File: config.mk
export PLATFORM = ihp-sg13g2
export DESIGN_NAME = win_check_scheduler
export DESIGN_NICKNAME = d
export VERILOG_FILES = /design/src/rtl/gomoku_pkg.sv /design/src/rtl/win_scan_stepper.sv /design/src/rtl/win_check_scheduler.sv
export SDC_FILE = /design/constraint.sdc
export NUM_CORES = 1
export LEC_CHECK = 0
export CAP_MARGIN = 40
export CORE_AREA = 18 18 140 143
export DETAILED_ROUTE_END_ITERATION = 10
export DIE_AREA = 0 0 158 161
export DONT_BUFFER_PORTS = 1
export SKIP_CTS_REPAIR_TIMING = 1
export SYNTH_ARGS = -nofsm -noshare
export SYNTH_HDL_FRONTEND = slang
export SYNTH_SLANG_ARGS = --single-unit
File: constraint.sdc
create_clock -name CLOCK_50 -period 2.4 [get_ports CLOCK_50]
set_clock_uncertainty 0.15 [all_clocks]
set_input_delay 0.12 -clock CLOCK_50 [delete_from_list [all_inputs] [get_ports CLOCK_50]]
set_output_delay 0.12 -clock CLOCK_50 [all_outputs]
set_load 0.05 [all_outputs]
File: src/rtl/gomoku_pkg.sv
// gomoku_pkg: board defaults, cell codes, line directions and scheduler states
package gomoku_pkg;
    localparam int DEF_BOARD_N = 15;
    localparam int DEF_WIN_LEN = 5;
    typedef enum logic [1:0] {
        CELL_EMPTY = 2'b00,
        CELL_BLACK = 2'b01,
        CELL_WHITE = 2'b10
    } cell_t;
    // Row/col deltas in scan order: horizontal, vertical, diagonal, anti-diagonal
    localparam logic signed [1:0] DIR_DR [4] = '{2'sd0, 2'sd1, 2'sd1, 2'sd1};
    localparam logic signed [1:0] DIR_DC [4] = '{2'sd1, 2'sd0, 2'sd1, -2'sd1};
    typedef enum logic [1:0] {IDLE, SCAN, FINISH} sched_state_t;
endpackage

File: src/rtl/win_scan_stepper.sv
// win_scan_stepper: maps (base, direction, step) to a board cell and registers the issue tag
// so it lines up with the board memory's one-cycle read latency
module win_scan_stepper
    import gomoku_pkg::*;
#(
    parameter int BOARD_N = DEF_BOARD_N,
    parameter int WIN_LEN = DEF_WIN_LEN,
    parameter int COORD_W = 4,
    parameter int ADDR_W  = 8
) (
    input  logic                    clk,
    input  logic                    rst_n,
    input  logic                    issue,
    input  logic [COORD_W-1:0]      base_row,
    input  logic [COORD_W-1:0]      base_col,
    input  logic [1:0]              dir,
    input  logic signed [COORD_W:0] k,
    output logic                    in_bounds,
    output logic [ADDR_W-1:0]       addr,
    output logic                    tag_valid,
    output logic                    tag_in_bounds,
    output logic                    tag_first,
    output logic                    tag_last
);
    localparam logic signed [COORD_W:0] K_MAX = (COORD_W+1)'(WIN_LEN - 1);
    localparam logic [COORD_W:0] EDGE = (COORD_W+1)'(BOARD_N);
    logic signed [COORD_W:0] r, c;
    always_comb begin
        r = $signed({1'b0, base_row}) + k * (COORD_W+1)'(DIR_DR[dir]);
        c = $signed({1'b0, base_col}) + k * (COORD_W+1)'(DIR_DC[dir]);
        in_bounds = !r[COORD_W] && !c[COORD_W] && $unsigned(r) < EDGE && $unsigned(c) < EDGE;
        addr = (issue && in_bounds)
            ? ADDR_W'(r[COORD_W-1:0]) * ADDR_W'(BOARD_N) + ADDR_W'(c[COORD_W-1:0]) : '0;
    end
    always_ff @(posedge clk or negedge rst_n) begin
        if (!rst_n) begin
            {tag_valid, tag_in_bounds, tag_first, tag_last} <= '0;
        end else begin
            tag_valid     <= issue;
            tag_in_bounds <= issue && in_bounds;
            tag_first     <= k == -K_MAX;
            tag_last      <= dir == 2'd3 && k == K_MAX;
        end
    end
endmodule

File: src/rtl/win_check_scheduler.sv
// win_check_scheduler: after each move walks the four lines through the placed stone and
// reports win, no-win or draw; sole owner of the board read port while busy
module win_check_scheduler
    import gomoku_pkg::*;
#(
    parameter int BOARD_N = DEF_BOARD_N,
    parameter int WIN_LEN = DEF_WIN_LEN,
    parameter int COORD_W = 4,
    parameter int ADDR_W  = 8
) (
    input  logic               CLOCK_50,
    input  logic               reset,
    input  logic               start,
    input  logic [COORD_W-1:0] row,
    input  logic [COORD_W-1:0] col,
    input  logic               player,
    input  logic               new_game,
    output logic [ADDR_W-1:0]  mem_addr,
    output logic               mem_rd,
    input  logic [1:0]         mem_data,
    output logic               busy,
    output logic               done,
    output logic               win,
    output logic               draw,
    output logic               winner
);
    localparam int RUN_W  = $clog2(WIN_LEN + 1);
    localparam int MOVE_W = $clog2(BOARD_N * BOARD_N + 1);
    localparam logic [MOVE_W-1:0] FULL = MOVE_W'(BOARD_N * BOARD_N);
    localparam logic signed [COORD_W:0] K_MAX = (COORD_W+1)'(WIN_LEN - 1);
    localparam logic signed [COORD_W:0] K_ONE = (COORD_W+1)'(1);

    sched_state_t            state;
    logic [COORD_W-1:0]      row_q, col_q;
    logic                    player_q, issuing, in_bounds, hit;
    logic                    tag_valid, tag_in_bounds, tag_first, tag_last;
    logic [1:0]              dir;
    logic signed [COORD_W:0] k;
    logic [RUN_W-1:0]        run, run_next;
    logic [MOVE_W-1:0]       moves;

    win_scan_stepper #(
        .BOARD_N(BOARD_N), .WIN_LEN(WIN_LEN), .COORD_W(COORD_W), .ADDR_W(ADDR_W)
    ) u_stepper (
        .clk(CLOCK_50), .rst_n(reset), .issue(issuing), .base_row(row_q), .base_col(col_q),
        .dir(dir), .k(k), .in_bounds(in_bounds), .addr(mem_addr), .tag_valid(tag_valid),
        .tag_in_bounds(tag_in_bounds), .tag_first(tag_first), .tag_last(tag_last)
    );

    // Out-of-board issues carry tag_in_bounds=0, so they break a run like an empty cell
    always_comb begin
        mem_rd   = issuing && in_bounds;
        run_next = (tag_in_bounds && mem_data == (player_q ? CELL_WHITE : CELL_BLACK))
            ? (tag_first ? '0 : run) + RUN_W'(1) : '0;
        hit      = state == SCAN && tag_valid && run_next >= RUN_W'(WIN_LEN);
    end

    always_ff @(posedge CLOCK_50 or negedge reset) begin
        if (!reset) begin
            state <= IDLE;
            {busy, done, win, draw, winner, player_q, issuing} <= '0;
            row_q <= '0;
            col_q <= '0;
            dir   <= '0;
            k     <= '0;
            run   <= '0;
            moves <= '0;
        end else if (new_game) begin
            state <= IDLE;
            {busy, done, win, draw, winner, issuing} <= '0;
            moves <= '0;
        end else begin
            case (state)
                IDLE: if (start) begin
                    row_q    <= row;
                    col_q    <= col;
                    player_q <= player;
                    dir      <= '0;
                    k        <= -K_MAX;
                    issuing  <= 1'b1;
                    busy     <= 1'b1;
                    moves    <= (moves == FULL) ? moves : moves + MOVE_W'(1);
                    state    <= SCAN;
                end
                SCAN: begin
                    if (tag_valid) run <= run_next;
                    if (issuing) begin
                        k       <= (k == K_MAX) ? -K_MAX : k + K_ONE;
                        dir     <= (k == K_MAX) ? dir + 2'd1 : dir;
                        issuing <= !(k == K_MAX && dir == 2'd3);
                    end
                    if (hit || (tag_valid && tag_last)) begin
                        state   <= FINISH;
                        issuing <= 1'b0;
                        done    <= 1'b1;
                        win     <= hit;
                        winner  <= hit ? player_q : winner;
                        draw    <= draw || (!hit && moves == FULL);
                    end
                end
                FINISH: begin
                    state <= IDLE;
                    {busy, done, win} <= '0;
                end
                default: state <= IDLE;
            endcase
        end
    end
endmodule

==> results of run 1 <==
[power by group]
part / internal [mW] / total (mW) / switching (mW)
registers: 0.974 / 1.03 / 0.0604
clock network: 0.138 / 0.280 / 0.141
logic: 0.627 / 1.31 / 0.681
total: 1.74 / 2.62 / 0.882
[sequential cells by signal, summed over array words and instances, names as in the netlist, 2 cells and up]
register and cells:
run 3, moves 8, dir 2, col_q 4, k 5, row_q 4, state 2
[cells by family (layout without fill, tap and decap cells)]
group | count (synthesis) | after routing
DFF | 39 | 39
muxes | 14 | 14
buffers and inverters | 53 | 139
and+or+nand+nor | 211 | 211
xor gates and xnor gates | 36 | 36
AOI/OAI and AO/OA | 117 | 117
[cell usage in the layout, fill, tap and decap left out, types with 4 or more instances in the layout]
| master | instances |
|---|---|
| a21o_1 | 9 |
| a21oi_1 | 24 |
| a21oi_2 | 5 |
| a221oi_1 | 13 |
| a22oi_1 | 13 |
| and2_1 | 22 |
| and4_1 | 7 |
| buf_1 | 62 |
| buf_2 | 20 |
| buf_4 | 14 |
| buf_8 | 13 |
| dfrbpq_1 | 31 |
| dfrbpq_2 | 8 |
| dlygate4sd3_1 | 12 |
| inv_1 | 14 |
| mux2_1 | 13 |
| nand2_1 | 32 |
| nand2b_1 | 11 |
| nand3_1 | 16 |
| nand3b_1 | 5 |
| nand4_1 | 5 |
| nor2_1 | 44 |
| nor2b_1 | 20 |
| nor3_1 | 10 |
| nor4_2 | 4 |
| o21ai_1 | 53 |
| or2_1 | 8 |
| or3_1 | 5 |
| xnor2_1 | 22 |
| xor2_1 | 14 |
[metal layers]
layer | global-route usage | vias up
Metal2 | 0.158 | 1606
Metal3 | 0.106 | 97
Metal5 | 0 | -
Metal1 | - | 1839
Metal4 | 0.00367 | 0
[final cells by class]
| type | instances | area (sq um) | area share |
|---|---|---|---|
| clock buffers | 9 | 131 | 0.0177 |
| clock inverters | 1 | 5.44 | 0.000737 |
| inverters | 16 | 92.5 | 0.0125 |
| multi-input cells | 378 | 3980 | 0.539 |
| repair buffers | 113 | 1250 | 0.169 |
| flip-flops and latches | 39 | 1930 | 0.261 |
[worst max path at each step]
stage	to	from	slack, ps	cells past startpoint
after floorplan	mem_addr[2]	dir[0]$_DFFE_PN0P_	220	12
after global placement	mem_addr[5]	row_q[1]$_DFFE_PN0P_	100	13
after detailed placement	mem_addr[6]	k[2]$_DFFE_PN0P_	70	12
after CTS	mem_addr[6]	k[2]$_DFFE_PN0P_	-190	12
after global routing	mem_addr[5]	dir[0]$_DFFE_PN0P_	-150	13
final	mem_addr[6]	row_q[1]$_DFFE_PN0P_	30	13
[per-stage QoR]
stage	worst slack (ps)	util	setup TNS, ps
global route	-154	0.503	-673
floorplan	224	-	0
global placement	95.1	0.436	0
detailed placement	66.4	0.436	0
finish	33.7	0.503	0
CTS	-187	0.446	-766
[worst max-delay path, delay by kind of cell (launching register included)]
kind	cells	cell delay, ps
xor gates and xnor gates	1	140
DFF	1	220
muxes	3	540
AOI/OAI and AO/OA	5	490
and+or+nand+nor	1	150
buffers and inverters	3	340
==> results.cfg, run 1 <==
[synthesis]
postSynthCellCount = 470
syn_area_per_cell_sq_um = 13.5
yosys.area.top_type = dfrbpq_1
ys_seq_elements = 39
synth_comb_area_leader = simple AND/OR/NAND/NOR gates
ys.flop_type = dfrbpq_1
synthTopCellsByCount = o21ai_1, nor2_1, dfrbpq_1, nand2_1, a21oi_1
synth_simple_gate_area_frac = 0.300
synth_cell_types = 36
ys_seq_area_frac = 0.300
muxShareOfSynthArea = 0.0399
yosysTopAreaCellShare = 0.300
synth_area_sq_um = 6360
synth.most_common_cell = o21ai_1
synthXorXnorAreaFrac = 0.0822
synth.net_count = 485
yosysWarnings = 1
ys_top_cells_by_area = dfrbpq_1, o21ai_1, nor2_1, xnor2_1, a21oi_1
synth_compound_area_frac = 0.188

[timing]
hold_violations = 0
rsz0062_at_grt = true
clock.fmax_mhz = 423
holdWs_ps = 10.2
slew_viol_final = 0
drv_fanout = 2
worst-slew-pin-transition_ps = 434
relSlewSlack = 0.827
min_period_over_period = 0.986
layout_min_cycle_time_ps = 2370
finalSetupViolations = 0

[setup_path]
worstReg2RegStart = dir[0]$_DFFE_PN0P_
endpoint_kind = output pin
critPathRequiredTime_ps = 2130
r2r_slack_ps = 580
cp_max_fo = 8
cp_cell_sequence = buf_1 > a21oi_1 > a21o_1 > a21oi_2 > mux2_1 > xor2_1 > buf_4 > mux2_2 > o21ai_1 > nor2b_1 > a21oi_2 > mux2_1 > buf_8
setup.worst_path.class = flip-flop to output pin
worstPathArrival_ps = 2100
slowest_stage = dfrbpq_2
cp-start-kind = flip-flop
critPathMaxStageDelay_ps = 220
worstRegToRegCells = 10
r2r-end = u_stepper.tag_in_bounds$_DFF_PN0_

[power]
pwr_density_cell_nw_per_um2 = 355
vdd_drop_max_mv = 4.05
p_leak_nw = 498
fin_total_pwr_mw = 2.62

[clock_network]
clkTransAtPathRegs_ps = 40
htree_levels = 3
root_buffer = buf_4
cts.sinks = 39
cts_made_buffers = 9
clock_latency_ps = 220
clk_path_buf_depth = 2
cts_tree = built

[drt]
dr.pass1.iters = 4
metal3_length_microns = 5520
dr_total_vias = 3542
drcViolationCount = 0
wl_per_cell_microns = 23.0
postRouteAntennaNets = 0
dr.max_layer_used = Metal4
wl_metal4_microns = 490
routed_wl_microns = 12800
via_per_inst = 6.37
metal2Wirelength_microns = 6790
drt_iter0_drc = 200

[hold_path]
whs_path_depth = 3
holdPathEnd = k[0]$_DFFE_PN0P_
min_from = new_game
hp-class = input port to flip-flop

[global_routing]
grt-ovfl-total = 0
grt_pass1_vias = 3295
grt_use_total = 0.0657
grt_max_degree = 40
grt_pass1_wl_microns = 19600
antenna_found_initial = 0

[cells_and_area]
final_nets = 572
syn2layout_area_growth_pct = 16.1
layout-drive-gt1-share = 0.151
fin_cells = 556
antenna_cells = 0
fin_area_sq_um = 7390
n_fill_cell = 867

[outcome]
status = finished with violations
violations = fanout limit

[floorplan]
rows = 32
die_area_sq_um = 25400
start_util = 0.433
die-height_microns = 161
die_w_microns = 158
core-area_sq_um = 14700
well_tap_count = 0
io_pins = 29

[placed_design]
dpl.cell_count = 487
gp_congestion = 0.466
hpwlAfterDp_microns = 9330
io_buffers = 0
dpl_cell_area_sq_um = 6410

[job]
max_cap_violations = 0
(Power assumes the default switching activity.)
==> run 2: changes to the inputs <==
- PLACE_DENSITY_LB_ADDON: default -> 0.2
- REMOVE_ABC_BUFFERS: default -> 1
- SLEW_MARGIN: default -> 20
==> run 2 against run 1 <==
  * The run ends with fanout limit, setup timing unresolved
  * Non-clock buffer count rose by 8
  * Core utilization is 1.4 points higher
  * Critical path depth down 1
  * Combinational power increased by 6%
  * Count of clock-buffer cells in the layout unchanged
  * Critical endpoint is now mem_addr[5]
==> results.cfg, run 2 (synthesized netlist as in run 1, its figures left out) <==
[drt]
drcViolationCount = 0
dr.pass1.iters = 4
postRouteAntennaNets = 0
via_per_inst = 6.35
routed_wl_microns = 13300
drt_iter0_drc = 166
dr_total_vias = 3583
wl_per_cell_microns = 23.6

[power]
vdd_drop_max_mv = 8.04
p_leak_nw = 485
fin_total_pwr_mw = 2.72
pwr_density_cell_nw_per_um2 = 358

[setup_path]
critPathMaxStageDelay_ps = 230
setup.worst_path.class = flip-flop to output pin
critPathBufInv = 3
worstSetupStartpoint = row_q[1]$_DFFE_PN0P_
worstPathArrival_ps = 2150
slowest_stage = dfrbpq_2
endpoint_kind = output pin
crit_family = multiplexers
critPathRequiredTime_ps = 2130
cp_cell_sequence = nand3_1 > a21o_1 > a21oi_2 > mux2_1 > xor2_1 > buf_1 > mux2_1 > a221oi_1 > buf_1 > mux2_1 > and2_1 > buf_8
cp_max_fo = 6
path_common_cell = mux2_1
worstReg2RegStart = dir[0]$_DFFE_PN0P_
cp-start-kind = flip-flop

[global_routing]
antenna_found_initial = 0
grt_pass1_vias = 3258
grt-ovfl-total = 0
grt_max_degree = 40
grt_use_total = 0.0670
grt_pass1_wl_microns = 20100

[clock_network]
root_buffer = buf_4
clock_latency_ps = 230
cts_made_buffers = 9
cts_tree = built
htree_levels = 3
clkTransAtPathRegs_ps = 50
clk_path_buf_depth = 2
cts.sinks = 39

[cells_and_area]
reg.largest.list = moves x8, k x5
antenna_cells = 0
layout-drive-gt1-share = 0.160
regMostFlops = moves
syn2layout_area_growth_pct = 19.3
mostFrequentLayoutCell = buf_1
final_cell_mix = buf_1, o21ai_1, nor2_1
final_nets = 580
fin_cells = 564
largest_reg_flops = 8

[timing]
slew_viol_final = 0
final.setup.worst_slack_ps = -24.7
rsz0062_at_grt = true
min_period_over_period = 1.01
relSlewSlack = 0.825
hold_violations = 0
layout_min_cycle_time_ps = 2420
drv_fanout = 2
finalSetupViolations = 2
clock.fmax_mhz = 412
worst-slew-pin-transition_ps = 439

[floorplan]
start_util = 0.433
io_pins = 29
die-height_microns = 161
well_tap_count = 0
rows = 32
core-area_sq_um = 14700
die_area_sq_um = 25400
die_w_microns = 158

[placed_design]
io_buffers = 0
place_worst_setup_slack_ps = 35.3
hpwlAfterDp_microns = 9780
gp_congestion = 0.460
dpl.cell_count = 491

[job]
max_cap_violations = 0

[outcome]
status = finished with violations
violations = fanout limit, setup timing

[hold_path]
min_from = new_game
hp-class = input port to flip-flop
## run 2: cell count changes in the layout (fill, tap and decap cells not counted), sizes merged
cell | previous run | this run
buf | 110 | 118
## run 2: stage by stage
stage | hold WS [ps] | utilization | instance area, sq um | setup TNS, ps
after global placement | 30.4 | 0.440 | 6460 | 0
after global routing | 15.9 | 0.517 | 7590 | -801
after CTS | -215 | 0.449 | 6600 | -1090
after floorplan | 22.7 | - | 5880 | -214
after detailed placement | 32.4 | 0.440 | 6460 | 0
final | 7.60 | 0.517 | 7590 | -45.3
## run 2: path summary, 6_finish.rpt
kind | to | slack (ps) | cells past startpoint
max reg2reg | u_stepper.tag_in_bounds$_DFF_PN0_ | 630 | 10
max in group asynchronous | draw$_DFFE_PN0P_ | 1660 | 2
max | mem_addr[5] | -20 | 12
min reg2reg | u_stepper.tag_valid$_DFF_PN0_ | 100 | 0
min in group asynchronous | moves[2]$_DFFE_PN0P_ | 400 | 2
min | k[0]$_DFFE_PN0P_ | 8 | 3
## run 2: area by class of cell
type                            count  area, sq um
Inverter                           16         94.3
Multi-Input combinational cell    378         3990
Clock buffer                        9          131
Sequential cell                    39         1920
Timing Repair Buffer              121         1440
Fill cell                         889         7100
Clock inverter                      1         5.44
## run 2: report_power, final
group / total (mW) / switching [mW] / internal (mW)
Combinational: 1.39 / 0.707 / 0.685
Clock: 0.289 / 0.150 / 0.139
Sequential: 1.03 / 0.0607 / 0.973
Total: 2.71 / 0.918 / 1.80
## run 2: tightest hold or removal path, delay by kind of cell
family        cells  cell delay, ps
xor+xnor          1              80
simple gates      2             160
## run 2: metal layers
layer / vias up / GRT usage / wire length (microns)
Metal5: - / 0 / 0
Metal3: 109 / 0.106 / 5660
Metal2: 1620 / 0.167 / 7090
Metal4: 0 / 0.000349 / 572
Metal1: 1854 / - / -
==> run 3: changes to the inputs <==
- HOLD_SLACK_MARGIN: default -> 0.1
- clock period: 2.4 -> 3.1 ns (I/O delays scaled with it)
==> run 3 against run 2 <==
  * The flow finishes with violations (fanout limit)
  * Routed wire length down 12%
  * Via count down 7.2%
  * Global-route usage is 0.30 points lower
==> results.cfg, run 3 (synthesized netlist as in run 1, its figures left out) <==
[setup_path]
path_common_cell = buf_1
setup.worst_path.class = flip-flop to output pin
endpoint_kind = output pin
critPathRequiredTime_ps = 2790
cp_cell_sequence = buf_1 > buf_1 > buf_1 > nand3b_1 > a21oi_1 > nor4_1 > or3_1 > nand3_1 > and2_1 > a221oi_1 > o21ai_1 > mux2_1 > and2_1
worstPathArrival_ps = 2490
critPathMaxStageDelay_ps = 250
cp-start-kind = flip-flop
crit_family = simple AND/OR/NAND/NOR gates
cp_max_fo = 7
slowest_stage = dfrbpq_1
critPathBufInv = 3

[timing]
min_period_over_period = 0.903
hold_violations = 0
worst-slew-pin-transition_ps = 492
tns_ps = 0
slew_viol_final = 0
drv_fanout = 2
rsz0062_at_grt = false
finalSetupViolations = 0
layout_min_cycle_time_ps = 2800
holdWs_ps = 130
clock.fmax_mhz = 357
relSlewSlack = 0.804

[drt]
wl_per_cell_microns = 23.8
dr_total_vias = 3324
routed_wl_microns = 11800
postRouteAntennaNets = 0
drcViolationCount = 0
dr.pass1.iters = 4
via_per_inst = 6.72
drt_iter0_drc = 221

[clock_network]
cts_made_buffers = 9
clkTransAtPathRegs_ps = 40
cts.sinks = 39
htree_levels = 3
clk_path_buf_depth = 2
clock_latency_ps = 230
cts_tree = built
root_buffer = buf_4

[cells_and_area]
final_cell_mix = o21ai_1, nor2_1, dfrbpq_1
antenna_cells = 0
syn2layout_area_growth_pct = 3.77
regMostFlops = moves
mostFrequentLayoutCell = o21ai_1
reg.largest.list = moves x8, k x5
layout-drive-gt1-share = 0.0424
largest_reg_flops = 8
final_nets = 511

[hold_path]
hp-class = flip-flop to flip-flop

[global_routing]
grt_pass1_wl_microns = 19200
grt_max_degree = 40
grt_pass1_vias = 3168
grt_use_total = 0.0641
antenna_found_initial = 0
grt-ovfl-total = 0

[floorplan]
well_tap_count = 0
die-height_microns = 161
die_area_sq_um = 25400
start_util = 0.433
rows = 32
core-area_sq_um = 14700
io_pins = 29
die_w_microns = 158

[power]
pwr_density_cell_nw_per_um2 = 276
p_leak_nw = 528
vdd_drop_max_mv = 6.03

[outcome]
status = finished with violations
violations = fanout limit

[job]
max_cap_violations = 0

[placed_design]
io_buffers = 0
gp_congestion = 0.474
hpwlAfterDp_microns = 9040
==> run 3: cell types whose count changed in the layout (fill, tap and decap cells not counted), moves of 5 or more <==
cell / previous run / this run
buf_1: 67 / 33
buf_4: 16 / 11
a21oi_1: 22 / 28
buf_2: 13 / 0
buf_8: 21 / 2
dfrbpq_2: 7 / 0
a21oi_2: 7 / 1
dfrbpq_1: 32 / 39
==> run 3: routing by layer <==
layer / vias up / routed length [microns] / global-route usage
Metal5: - / 0 / 0
Metal4: 0 / 473 / 0.00140
Metal3: 97 / 5250 / 0.105
Metal2: 1520 / 6050 / 0.155
Metal1: 1707 / - / -
==> run 3: metrics by stage <==
stage	setup slack, ps	area, sq um	util	instances	total power, mW
finish	301	6600	0.449	495	1.82
global route	21.5	6600	0.449	495	1.94
CTS	291	6300	0.429	477	1.80
detailed placement	546	6160	0.419	467	1.57
global placement	585	6160	0.419	467	1.56
floorplan	594	5880	-	433	1.39
==> run 3: cell type report <==
type                    instances  area, sq um
repair buffers                 52          590
clock buffers                   9          131
multi-input cells             378         3880
clock inverters                 1         5.44
inverters                      16         88.9
flip-flops and latches         39         1910
fillers                       939         8090
==> run 3: final timing paths <==
check / start / end / depth (start not counted) / slack (ps)
setup / recovery: dir[0]$_DFFE_PN0P_ / mem_addr[5] / 13 / 300
hold / removal: issuing$_DFFE_PN0P_ / u_stepper.tag_valid$_DFF_PN0_ / 0 / 130
setup reg to reg: k[1]$_DFFE_PN0P_ / u_stepper.tag_in_bounds$_DFF_PN0_ / 10 / 1060
hold reg to reg: issuing$_DFFE_PN0P_ / u_stepper.tag_valid$_DFF_PN0_ / 0 / 130
max in group asynchronous: reset / u_stepper.tag_in_bounds$_DFF_PN0_ / 2 / 2320
min in group asynchronous: reset / k[1]$_DFFE_PN0P_ / 2 / 440
==> run 3: report_power, final <==
group | internal, mW | switching (mW) | total, mW
Combinational | 0.340 | 0.460 | 0.800
Sequential | 0.750 | 0.0440 | 0.794
Clock | 0.107 | 0.117 | 0.225
Total | 1.20 | 0.621 | 1.82
